$ cat src/rtl/pe_pkg.sv
// Shared types and helpers for the lane-parallel dense-layer processing element.
package pe_pkg;

  typedef enum logic [1:0] {
    IDLE  = 2'd0,
    ACCUM = 2'd1,
    FINAL = 2'd2,
    DONE  = 2'd3
  } pe_state_t;

  localparam int unsigned SEXT_W = 64;

  // Treats bit from_w-1 of v as the sign and replicates it up to SEXT_W bits.
  function automatic logic signed [SEXT_W-1:0] sext(input logic [SEXT_W-1:0] v,
                                                    input int unsigned       from_w);
    logic signed [SEXT_W-1:0] t;
    t = v << (SEXT_W - from_w);
    return t >>> (SEXT_W - from_w);
  endfunction

endpackage

$ cat src/rtl/pe_lane_dot.sv
// Combinational LANES-wide signed multiply followed by a balanced adder tree.
module pe_lane_dot
  import pe_pkg::*;
#(
  parameter int W         = 8,
  parameter int LANES     = 4,
  parameter int ACC_WIDTH = 21
) (
  input  logic [LANES*W-1:0]          i_a_flat,
  input  logic [LANES*W-1:0]          i_b_flat,
  output logic signed [ACC_WIDTH-1:0] o_sum
);

  // Leaves are padded to a power of two so every tree level halves cleanly.
  localparam int LV = $clog2(LANES);
  localparam int P  = 1 << LV;

  always_comb begin
    logic signed [ACC_WIDTH-1:0] v [P];
    logic signed [2*W-1:0]       a2;
    logic signed [2*W-1:0]       b2;
    logic signed [2*W-1:0]       p;
    a2 = '0;
    b2 = '0;
    p  = '0;
    for (int i = 0; i < P; i++) begin
      v[i] = '0;
      if (i < LANES) begin
        a2   = (2*W)'($signed(i_a_flat[i*W +: W]));
        b2   = (2*W)'($signed(i_b_flat[i*W +: W]));
        p    = a2 * b2;
        v[i] = ACC_WIDTH'(sext(64'(unsigned'(p)), 2*W));
      end
    end
    for (int l = 0; l < LV; l++) begin
      for (int i = 0; i < (P >> (l + 1)); i++) begin
        v[i] = v[2*i] + v[2*i+1];
      end
    end
    o_sum = v[0];
  end

endmodule

$ cat src/rtl/pe_lane_mac.sv
// Multi-lane dot-product PE: accumulates LANES products per cycle, then adds bias, applies optional ReLU and saturates.
module pe_lane_mac
  import pe_pkg::*;
#(
  parameter int VECTOR_LENGTH = 16,
  parameter int W             = 8,
  parameter int LANES         = 4,
  parameter int ACC_WIDTH     = 2*W + $clog2(VECTOR_LENGTH) + 1,
  parameter int OUT_WIDTH     = 2*W
) (
  input  logic                          clk,
  input  logic                          reset,
  input  logic                          start,
  input  logic                          relu_en,
  input  logic [W*VECTOR_LENGTH-1:0]    in_vector_flat,
  input  logic [W*VECTOR_LENGTH-1:0]    weight_row_flat,
  input  logic signed [W-1:0]           bias,
  output logic signed [OUT_WIDTH-1:0]   result,
  output logic                          sat,
  output logic                          busy,
  output logic                          done
);

  localparam int N  = VECTOR_LENGTH / LANES;
  localparam int CW = (N > 1) ? $clog2(N) : 1;
  localparam logic [CW-1:0] LAST = CW'(N - 1);

  localparam logic signed [ACC_WIDTH:0] MAXV =
    {{(ACC_WIDTH + 2 - OUT_WIDTH){1'b0}}, {(OUT_WIDTH - 1){1'b1}}};
  localparam logic signed [ACC_WIDTH:0] MINV = ~MAXV;

  pe_state_t                    r_state;
  logic [CW-1:0]                r_chunk;
  logic signed [ACC_WIDTH-1:0]  r_acc;
  logic signed [W-1:0]          r_bias;
  logic                         r_relu;

  int                           w_base;
  logic [LANES*W-1:0]           w_in_chunk;
  logic [LANES*W-1:0]           w_wt_chunk;
  logic signed [ACC_WIDTH-1:0]  w_dot;
  logic signed [ACC_WIDTH:0]    w_fin;
  logic signed [ACC_WIDTH:0]    w_act;
  logic [OUT_WIDTH:0]           w_clamp;

  // Returns {clamped_flag, value} with value limited to the OUT_WIDTH signed range.
  function automatic logic [OUT_WIDTH:0] f_clamp(input logic signed [ACC_WIDTH:0] s);
    if (s > MAXV) return {1'b1, OUT_WIDTH'(MAXV)};
    if (s < MINV) return {1'b1, OUT_WIDTH'(MINV)};
    return {1'b0, OUT_WIDTH'(s)};
  endfunction

  function automatic logic signed [ACC_WIDTH:0] f_relu(input logic signed [ACC_WIDTH:0] s,
                                                       input logic                    en);
    return (en && (s < 0)) ? '0 : s;
  endfunction

  // ACCUM stage: live slice of both vectors selected by the chunk counter
  assign w_base     = int'(r_chunk) * LANES * W;
  assign w_in_chunk = in_vector_flat[w_base +: LANES*W];
  assign w_wt_chunk = weight_row_flat[w_base +: LANES*W];

  pe_lane_dot #(
    .W         (W),
    .LANES     (LANES),
    .ACC_WIDTH (ACC_WIDTH)
  ) u_dot (
    .i_a_flat (w_in_chunk),
    .i_b_flat (w_wt_chunk),
    .o_sum    (w_dot)
  );

  // FINAL stage: bias add one bit wider than the accumulator, then ReLU and clamp
  assign w_fin = (ACC_WIDTH+1)'(sext(64'(unsigned'(r_acc)), ACC_WIDTH))
               + (ACC_WIDTH+1)'(sext(64'(unsigned'(r_bias)), W));
  assign w_act   = f_relu(w_fin, r_relu);
  assign w_clamp = f_clamp(w_act);

  always_ff @(posedge clk) begin
    if (reset) begin
      r_state <= IDLE;
      r_chunk <= '0;
      r_acc   <= '0;
      r_bias  <= '0;
      r_relu  <= 1'b0;
      result  <= '0;
      sat     <= 1'b0;
      busy    <= 1'b0;
      done    <= 1'b0;
    end else begin
      unique case (r_state)
        IDLE, DONE: begin
          if (start) begin
            r_acc   <= '0;
            r_chunk <= '0;
            r_bias  <= bias;
            r_relu  <= relu_en;
            sat     <= 1'b0;
            done    <= 1'b0;
            busy    <= 1'b1;
            r_state <= ACCUM;
          end
        end
        ACCUM: begin
          r_acc <= r_acc + w_dot;
          if (r_chunk == LAST) begin
            r_chunk <= '0;
            r_state <= FINAL;
          end else begin
            r_chunk <= r_chunk + 1'b1;
          end
        end
        FINAL: begin
          result  <= w_clamp[OUT_WIDTH-1:0];
          sat     <= w_clamp[OUT_WIDTH];
          done    <= 1'b1;
          busy    <= 1'b0;
          r_state <= DONE;
        end
        default: r_state <= IDLE;
      endcase
    end
  end

endmodule

$ cat config.mk
export PLATFORM = asap7
export DESIGN_NAME = pe_lane_mac
export DESIGN_NICKNAME = d
export VERILOG_FILES = /design/src/rtl/pe_pkg.sv /design/src/rtl/pe_lane_dot.sv /design/src/rtl/pe_lane_mac.sv
export SDC_FILE = /design/constraint.sdc
export NUM_CORES = 1
export LEC_CHECK = 0
export ABC_AREA = 1
export BUFFER_PORTS_ARGS = -buffer_cell BUFx2_ASAP7_75t_R
export CAP_MARGIN = 25
export CORE_ASPECT_RATIO = 0.5
export CORE_MARGIN = 1.5
export CORE_UTILIZATION = 55
export CORNER = BC
export CTS_BUF_LIST = BUFx4_ASAP7_75t_R BUFx8_ASAP7_75t_R
export DETAILED_ROUTE_END_ITERATION = 8
export PLACE_DENSITY = 0.81
export SETUP_SLACK_MARGIN = 10.0
export SKIP_LAST_GASP = 1
export SLEW_MARGIN = 20
export SYNTH_ARGS = -nofsm -noshare
export SYNTH_HDL_FRONTEND = slang
export SYNTH_SLANG_ARGS = --single-unit
$ cat constraint.sdc
# times in ps, capacitances in fF
create_clock -name clk -period 1140 [get_ports clk]
set_clock_uncertainty 20 [all_clocks]
set_input_delay 114 -clock clk [delete_from_list [all_inputs] [get_ports clk]]
set_output_delay 114 -clock clk [all_outputs]
set_load 2 [all_outputs]
* Yosys cells after proc, flatten, opt, wreduce, memory -nomap -nowiden
Cells that the tools add are included.
Word-level totals: flip-flop bits (word level) 53, logic and storage cells 60
Operators by class: equal/unequal tests 6, magnitude comparators 3, reduce and logical (&&, ||, !) cells 9, muxes and demuxes 21, add/subtract/negate cells 6, multiply operators 4, shifts and indexed selects 2
Operators by type and width (count):
- $shiftx 128x8->32 | 2
- $mux 17 | 4
- $mul 8x8->16 | 4
- $pmux 21 s2 | 1
- $add 16x16->17 | 2
- $add 21x8->22 | 1
- $gt 22x16->1 const B | 1
- $lt 22x1->1 const B | 1
- $lt 22x16->1 const B | 1
- $mux 22 | 1
- $add 21x18->21 | 1
- $mux 21 | 1
- $add 17x17->18 | 1
- $mux 2 | 4
- $reduce_and 2->1 | 4
- $eq 2x2->1 const B | 3
- $pmux 1 s2 | 3
- $pmux 2 s3 | 1
- $mux 1 | 5
- $ne 2x2->1 const B | 2
- $pmux 2 s2 | 1
- $reduce_bool 2->1 | 2
- $add 2x1->2 const B | 1
- $eq 2x1->1 const B | 1
- 3 further kinds | 3

* Longest topological paths before layout
Gate-level depths: netlist (run 1).
depth after elaboration 10, gate-level depth with buffers 45, gate-level depth less buffers 37

* Modules after synthesis
Synthesis (run 1) repeated with hierarchy kept, for this count alone.
Second synthesis, totals: cell total of the unflattened synthesis 2599, area total of the unflattened synthesis 268.039 um2
Modules (own cells, without submodules):
- pe_lane_dot | area an instance 156.852 um2, times used 1, cells an instance 1499, sequential area each 0.000 um2
- pe_lane_mac | area an instance 111.187 um2, times used 1, cells an instance 1100, sequential area each 15.455 um2

* Least setup slack after synthesis (run 1)
OpenSTA, ideal clock, no wires.
path kind reg-to-reg, start register r_chunk[0], end register r_acc[15], stages on the path, launching flop included 44, slack 193.4 ps, data required time 1105.0 ps, arrival time 911.6 ps, setup time 15.0 ps, path buffers 10, clock period less this slack 946.6 ps, path through DFFHQNx1 BUFx12f BUFx12f BUFx6f BUFx4f BUFx4f BUFx6f BUFx4f BUFx3 BUFx2 BUFx2 OAI21x1 OAI21x1 NAND2x1 FAx1 INVx1 FAx1 FAx1 [8 not listed] INVx1 FAx1 INVx1 NAND2x1 AND2x2 NAND2x1 AOI21x1 NAND2x1 AOI22x1 AND3x1 AND2x2 NOR2x1 INVx1 AO21x1 XNOR2x2 NOR2x1 AO21x1 AND2x2
On the way: word-level cells in the longest chain between the ends 6
Ends and longest elaborated chain:
- start: declaration | RTL line pe_lane_mac.sv:33 | logic [CW-1:0] r_chunk;
- start signal: assignment | RTL line pe_lane_mac.sv:110 | r_chunk <= r_chunk + 1'b1;
- $shiftx 128x8->32 (on tied branches) | RTL line pe_lane_mac.sv:60, pe_lane_mac.sv:61
- $mul 8x8->16 | RTL line pe_lane_dot.sv:31 | p = a2 * b2;
- $add 16x16->17 | RTL line pe_lane_dot.sv:37 | v[i] = v[2*i] + v[2*i+1];
- $add 17x17->18 (*) | RTL line pe_lane_dot.sv:37
- $add 21x18->21 (*) | RTL line pe_lane_mac.sv:105 | r_acc <= r_acc + w_dot;
- $pmux 21 s2 (*) | RTL line pe_lane_mac.sv:91 | unique case (r_state)
- end signal: assignment | RTL line pe_lane_mac.sv:105
- end: declaration | RTL line pe_lane_mac.sv:34 | logic signed [ACC_WIDTH-1:0] r_acc;
Mark *: on every way between the ends. The rest lies on a longest branch, timed or not. A chain may end at the register's enable or synchronous reset.

* Worst setup path in the final report (run 1)
Ends and elaborated chain as after synthesis.

==> impl_metrics.tcl, run 1 <==
set metrics [dict create \
    status "completed" \
    worstSetupPathType "reg2reg" \
    hold_class "reg2reg" \
    synth_cell_types 42 \
    yosys_warnings 1 \
    cts_max_level 2 \
    fin_nets 3296 \
    core_um2 479 \
    reg2reg_from "r_chunk[0]" \
    finalSetupTns_ps 0 \
    fmax_mhz 1020 \
    ant_nets 0 \
    nFillCells 2517 \
    dr.pass1.iters 4 \
    relSlewSlack_pct 16.8 \
    clock_latency_ps 41 \
    final_util_pct 59.7 \
    crit_fanout 61 \
    arrival_ps 992 \
    root_buffer "BUFx8" \
    slowest_delay_ps 61 \
    cts_tree "built" \
    track_usage_pct 11.5 \
    reg2reg_to "r_acc[15]" \
    fp-row-count 57 \
    hold_depth 2 \
    synth_top_area_share_pct 23.3 \
    yosysTopAreaCell "FAx1" \
    cts_sinks 53 \
    drv_cap 0 \
    grt_pass1_vias 19500 \
    drc 0 \
    yosysSeqAreaShare_pct 5.80 \
    post-cts-setup-buffer-count 0 \
    syn_inst 2498 \
    numCtsBuffers 5 \
    wl_mm 5.91 \
    start_kind "flip-flop" \
    vias_per_cell 6.88 \
    hold_violations 0 \
    r2r_slack_ps 160 \
    drive_above_1_share_pct 31.4 \
    synth_flop_cell "DFFHQNx1" \
    clkTransAtPathRegs_ps 17 \
    yosys-top-cells-area "FAx1, INVx1, XOR2x2, OAI21x1, NAND2x1" \
    final.period_utilization_pct 86.0 \
    hp-start "result[9]" \
    die_area_um2 633 \
    syn_nets 3070 \
    rsz0062_at_grt "no" \
    grt_pass1_wl_mm 9.53 \
    setup_viol 0 \
    num_vias 19700 \
    async_flop_share_pct 0 \
    synth_seq_cells 53 \
    grt_max_degree 82 \
    drv_slew 0 \
    period_minus_slack_ps 980 \
    hpwl_mm 5.35 \
    io_buffer_count 286 \
    cts_buffer_depth 2 \
    drt_iter0_drc 520 \
    slowest_stage "DFFHQNx3" \
    initial_core_util_pct 55.6 \
    overflow 0 \
    worstMarginPinSlew_ps 266 \
    reg2reg_depth 35 \
    wl_per_cell_um 2.06 \
    required_ps 1152 \
    gp_congestion 0.600 \
    crit_path_end_kind "flip-flop" \
    pin_count 287 \
    synthToLayoutAreaGrowth_pct 7.25 \
    die_h_um 18.6 \
    die_x_um 34.1 \
    hold_path_end "result[9]" \
    syn_area_um2 266 \
    synth_area_per_cell_um2 0.107 \
    n_antenna_cell 0 \
    ctsResizeCount 0 \
    ctsHoldBuffers 0 \
]
## metal layers
metal | global-route usage (%) | part of all wire (%) | wire length (um) | vias up
M1 | - | - | - | 7280
M6 | 0 | 0.017 | 1 | 0
M3 | 21.9 | 46 | 2740 | 1370
M4 | 3.91 | 15 | 857 | 239
M7 | 0 | 0 | 0 | -
M5 | 3.63 | 5.6 | 328 | 2
M2 | 27.0 | 34 | 1980 | 10800
## sequential cells by signal, summed over array words and instances (netlist names)
register / cells
result: 16
done: 1
r_chunk: 2
r_bias: 8
busy: 1
r_state: 2
sat: 1
r_acc: 21
r_relu: 1
## per-stage QoR
stage                     instance area [um^2]  instances  setup WS, ps  hold slack (ps)
after floorplan                            266       2498           193             24.1
after global placement                     284       2860           210             25.3
after detailed placement                   284       2860           196             25.3
after CTS                                  286       2868           206             25.8
after global routing                       286       2868           142             27.1
final                                      286       2868           160             25.6
## layout by cell type (no fill, tap or decap), types with 17 or more instances in the layout
cell type	instances
XNOR2x2	25
AO32x1	19
BUFx2	286
AOI21x1	100
AO21x1	131
AND3x1	23
OR2x2	17
NOR2x1	184
DFFHQNx1	51
NAND2x1	220
INVx1	627
AND2x2	219
OA21x2	79
XOR2x2	163
FAx1	304
OAI21x1	177
## layout make-up
class	count	area, um^2	area share [%]
flip-flops and latches	53	15.5	5.42
clock inverters	3	0.525	0.184
inverters	637	28.1	9.84
multi-input cells	1735	215	75.2
clock buffers	5	0.875	0.306
repair buffers	292	21.5	7.54
well taps	143	4.17	1.46
## worst max path at each step
stage                  startpoint   endpoint  slack, ps  cells after the start
4_1_cts                r_chunk[0]  r_acc[15]        206                     35
3_5_place_dp   in_vector_flat[79]  r_acc[19]        196                     28
6_report               r_chunk[0]  r_acc[15]        160                     35
2_1_floorplan          r_chunk[0]  r_acc[15]        193                     43
3_3_place_gp   in_vector_flat[79]  r_acc[19]        210                     28
5_1_grt                r_chunk[0]  r_acc[15]        142                     35
## critical path: cells and delay by family (launching register included)
kind	cells	cell delay, ps
flops	1	61
compound gates	6	117
fa+ha+maj	8	305
simple gates	10	158
buf+inv	10	194
xor+xnor	1	25
## Yosys cell counts (15+ instances only)
cell type	n
AND2x2	219
AND3x1	23
AO21x1	131
AO32x1	19
AOI21x1	100
BUFx2	34
BUFx3	15
DFFHQNx1	53
FAx1	304
INVx1	627
NAND2x1	220
NOR2x1	184
OA21x2	79
OAI21x1	177
OR2x2	17
XNOR2x2	25
XOR2x2	163
## kinds of logic (layout without fill, tap and decap cells)
logic type,count (synthesis),count (layout),share of synthesized area (%)
xor+xnor,190,190,11.5
simple gates,707,707,24.3
fa+ha+maj,308,308,23.5
flops,53,53,5.80
buf+inv,710,937,13.5
compound gates,530,530,21.5
Power of run 1 is left out: the tool's default activity adds up to more than one toggle a clock period on the data nets, which glitch-free logic cannot reach.
==> run 2: changes to the inputs <==
CORE_UTILIZATION = 35   (was 55)
PLACE_DENSITY = 0.58   (was 0.81)
==> run 2 against run 1 <==
Flip-flop and latch count unchanged. Setup slack got worse by 16 ps. Critical endpoint is now r_acc[19]. Critical path type unchanged. Global-route usage down 3.0 points. Final area is 0.28% higher. Register-to-register slack lost 16 ps. Wire length rose by 12%. First-iteration DRC count decreased by 12%. Final cell count grew 1.3%. Sequential share of layout area is essentially flat. Maximum frequency shrank 1.6%. Non-clock buffer count rose by 1.
==> impl_metrics.tcl, run 2 (synthesis gave the netlist of run 1 again) <==
set metrics [dict create \
    wl_per_cell_um 2.27 \
    numCtsBuffers 5 \
    root_buffer "BUFx8" \
    initial_core_util_pct 35.6 \
    grt_pass1_vias 19100 \
    crit_fanout 88 \
    drv_slew 0 \
    largest_register_ffs 21 \
    period_minus_slack_ps 996 \
    synthToLayoutAreaGrowth_pct 7.55 \
    nFillCells 3934 \
    hold_class "reg2reg" \
    ctsHoldBuffers 0 \
    finalSetupTns_ps 0 \
    clock_latency_ps 41 \
    hold_violations 0 \
    cts_max_level 2 \
    die_x_um 42.0 \
    cts_sinks 53 \
    reg_top3 "r_acc x21, result x16, r_bias x8" \
    drt_iter0_drc 456 \
    n_antenna_cell 0 \
    grt_max_degree 89 \
    num_vias 19700 \
    setup_viol 0 \
    grt_pass1_wl_mm 10.3 \
    fin_cells 2904 \
    fmax_mhz 1000 \
    drc 0 \
    top_register "r_acc" \
    die_area_um2 946 \
    fin_nets 3297 \
    wl_mm 6.61 \
    required_ps 1152 \
    cts_tree "built" \
    die_h_um 22.5 \
    clkTransAtPathRegs_ps 17 \
    arrival_ps 1009 \
    final_cell_mix "INVx1, FAx1, BUFx2" \
    whs_ps 25.7 \
    rsz0062_at_grt "no" \
    status "completed" \
    gp_congestion 0.602 \
    io_buffer_count 286 \
    drive_above_1_share_pct 31.4 \
    startpoint "r_chunk[0]" \
    overflow 0 \
    hpwl_mm 5.97 \
    worstMarginPinSlew_ps 221 \
    ctsResizeCount 0 \
    relSlewSlack_pct 31.0 \
    ant_nets 0 \
    reg2reg_from "r_chunk[0]" \
    post-cts-setup-buffer-count 0 \
    cts_buffer_depth 2 \
    start_kind "flip-flop" \
    final_util_pct 38.3 \
    dr.pass1.iters 4 \
    pin_count 287 \
    mostFrequentLayoutCell "INVx1" \
    slowest_delay_ps 151 \
    drv_cap 0 \
    hp-start "result[14]" \
    vias_per_cell 6.78 \
    track_usage_pct 8.51 \
    crit_path_end_kind "flip-flop" \
    placedCellCount 2896 \
    fp-row-count 71 \
    worstSetupPathType "reg2reg" \
    final.period_utilization_pct 87.4 \
    core_um2 747 \
    cpMostUsedCell "FAx1" \
    slowest_stage "FAx1" \
]
==> run 2: worst paths after layout <==
path | end | slack, ps | depth (start not counted)
worst max-delay path | r_acc[19] | 144 | 28
worst min-delay path | result[14] | 26 | 2
worst max register to register | r_acc[19] | 144 | 28
worst min register to register | result[14] | 26 | 2
==> run 2: area by class of cell <==
class / count / area, um^2 / share of cell area (%)
multi-input cells: 1735 / 215 / 75.0
inverters: 637 / 28.1 / 9.82
repair buffers: 293 / 21.5 / 7.51
flip-flops and latches: 53 / 15.5 / 5.41
well taps: 178 / 5.19 / 1.81
clock buffers: 5 / 0.875 / 0.305
clock inverters: 3 / 0.321 / 0.112
==> run 2: critical path, delay by kind of cell (launching register included) <==
| family | cells | cell delay, ps |
|---|---|---|
| flip-flops | 1 | 84 |
| AND/OR/NAND/NOR | 4 | 78 |
| buffers and inverters | 6 | 115 |
| adder cells (fa/ha/maj) | 6 | 349 |
| XOR/XNOR | 3 | 124 |
| AO/OA/AOI/OAI | 9 | 165 |
==> run 2: per-layer routing <==
metal	vias to the layer above	wire, um	GRT usage [%]	part of all wire [%]
M7	-	0	0	0
M1	7279	-	-	-
M4	244	666	2.33	10
M5	0	391	2.96	5.9
M2	11000	2630	21.1	40
M3	1108	2910	15.4	44
M6	0	0	0	0
==> run 2: per-stage QoR <==
| stage | setup slack (ps) | cell area, um^2 |
|---|---|---|
| 6_report | 144 | 286 |
| 5_1_grt | 89.1 | 286 |
| 4_1_cts | 152 | 286 |
| 3_5_place_dp | 151 | 285 |
| 3_3_place_gp | 158 | 285 |
| 2_1_floorplan | 193 | 266 |
Power of run 2 is left out for the same reason.
==> run 3: changes to the inputs <==
CORE_MARGIN = 1   (was 1.5)
==> run 3 against run 2 <==
Register-to-register slack got worse by 18 ps. Die area shrank 6.7%. Utilization stayed put. Sequential share of layout area unchanged. Critical path type unchanged.
==> impl_metrics.tcl, run 3 (synthesis gave the netlist of run 1 again) <==
set metrics [dict create \
    crit_path_end_kind "flip-flop" \
    crit_fanout 63 \
    track_usage_pct 9.11 \
    drv_cap 0 \
    status "completed" \
    pre_cts_ws_ps 156 \
    wl_m4_um 648 \
    initial_core_util_pct 35.6 \
    cpMostUsedCell "INVx1" \
    clock_latency_ps 39 \
    final.period_utilization_pct 89.0 \
    drive_above_1_share_pct 31.4 \
    grt_max_degree 84 \
    final_cell_mix "INVx1, FAx1, BUFx2" \
    root_buffer "BUFx8" \
    start_kind "flip-flop" \
    ant_nets 0 \
    drc 0 \
    post-cts-setup-buffer-count 0 \
    core_um2 747 \
    drt_iter0_drc 377 \
    io_buffer_count 286 \
    hold_class "reg2reg" \
    cts_tree "built" \
    fp-row-count 71 \
    cts_buffer_depth 2 \
    hpwl_mm 5.81 \
    ctsHoldBuffers 0 \
    worstMarginPinSlew_ps 251 \
    die_area_um2 882 \
    largest_register_ffs 21 \
    fin_ws_ps 125 \
    num_vias 19900 \
    reg_top3 "r_acc x21, result x16, r_bias x8" \
    fmax_mhz 985 \
    slowest_stage "FAx1" \
    nFillCells 3890 \
    n_antenna_cell 0 \
    wl_mm 6.49 \
    vias_per_cell 6.85 \
    dr.pass1.iters 4 \
    fin_nets 3297 \
    arrival_ps 1025 \
    mostFrequentLayoutCell "INVx1" \
    gp_congestion 0.605 \
    ctsResizeCount 0 \
    top_register "r_acc" \
    slowest_delay_ps 65 \
    die_h_um 21.5 \
    relSlewSlack_pct 21.6 \
    wl_m3_mm 2.93 \
    grt_pass1_wl_mm 10.3 \
    wl_per_cell_um 2.24 \
    required_ps 1151 \
    wl_m2_mm 2.64 \
    die_x_um 41.0 \
    setup_viol 0 \
    drv_slew 0 \
    finalSetupTns_ps 0 \
    cts_sinks 53 \
    numCtsBuffers 5 \
    hold_violations 0 \
    overflow 0 \
    grt_pass1_vias 19400 \
    worstSetupPathType "reg2reg" \
    rsz0062_at_grt "no" \
    pin_count 287 \
    period_minus_slack_ps 1015 \
    cts_max_level 2 \
    clkTransAtPathRegs_ps 16 \
    synthToLayoutAreaGrowth_pct 7.55 \
]
-- run 3: path summary, 6_finish.rpt --
check	start	end	slack (ps)	depth (start not counted)
worst min-delay path	result[2]	result[2]	26	2
worst max register to register	r_chunk[0]	r_acc[15]	125	35
worst min register to register	result[2]	result[2]	26	2
worst max-delay path	r_chunk[0]	r_acc[15]	125	35
-- run 3: per-layer routing --
layer  track usage, %  up-vias  part of all wire (%)
M3               17.0     1144                    45
M2               22.9    11200                    41
M4               2.34      246                    10
M1                  -     7282                     -
M5               2.30        2                   4.3
M7                  0        -                     0
M6                  0        0                     0
-- run 3: final cells by class --
cell class | instances | area, um^2 | share of cell area [%]
Timing Repair Buffer | 293 | 21.6 | 7.53
Clock buffer | 5 | 0.875 | 0.305
Clock inverter | 3 | 0.262 | 0.0916
Sequential cell | 53 | 15.5 | 5.41
Multi-Input combinational cell | 1735 | 215 | 75.0
Tap cell | 178 | 5.19 | 1.81
Inverter | 637 | 28.1 | 9.82
-- run 3: stage by stage --
| step | utilization [%] | hold WS, ps | cell area, um^2 | std cells |
|---|---|---|---|---|
| 2_1_floorplan | - | 24.1 | 266 | 2498 |
| 3_3_place_gp | 38.2 | 25.5 | 285 | 2896 |
| 3_5_place_dp | 38.2 | 25.6 | 285 | 2896 |
| 4_1_cts | 38.3 | 26.1 | 286 | 2904 |
| 5_1_grt | 38.3 | 27.2 | 286 | 2904 |
| 6_report | 38.3 | 26.1 | 286 | 2904 |
-- run 3: critical path: cells and delay by family, from the launching register on --
| family | cells | cell delay, ps |
|---|---|---|
| flops | 1 | 62 |
| xor+xnor | 1 | 25 |
| compound gates | 4 | 70 |
| fa+ha+maj | 8 | 316 |
| buf+inv | 11 | 232 |
| simple gates | 11 | 186 |
Power of run 3 is left out for the same reason.
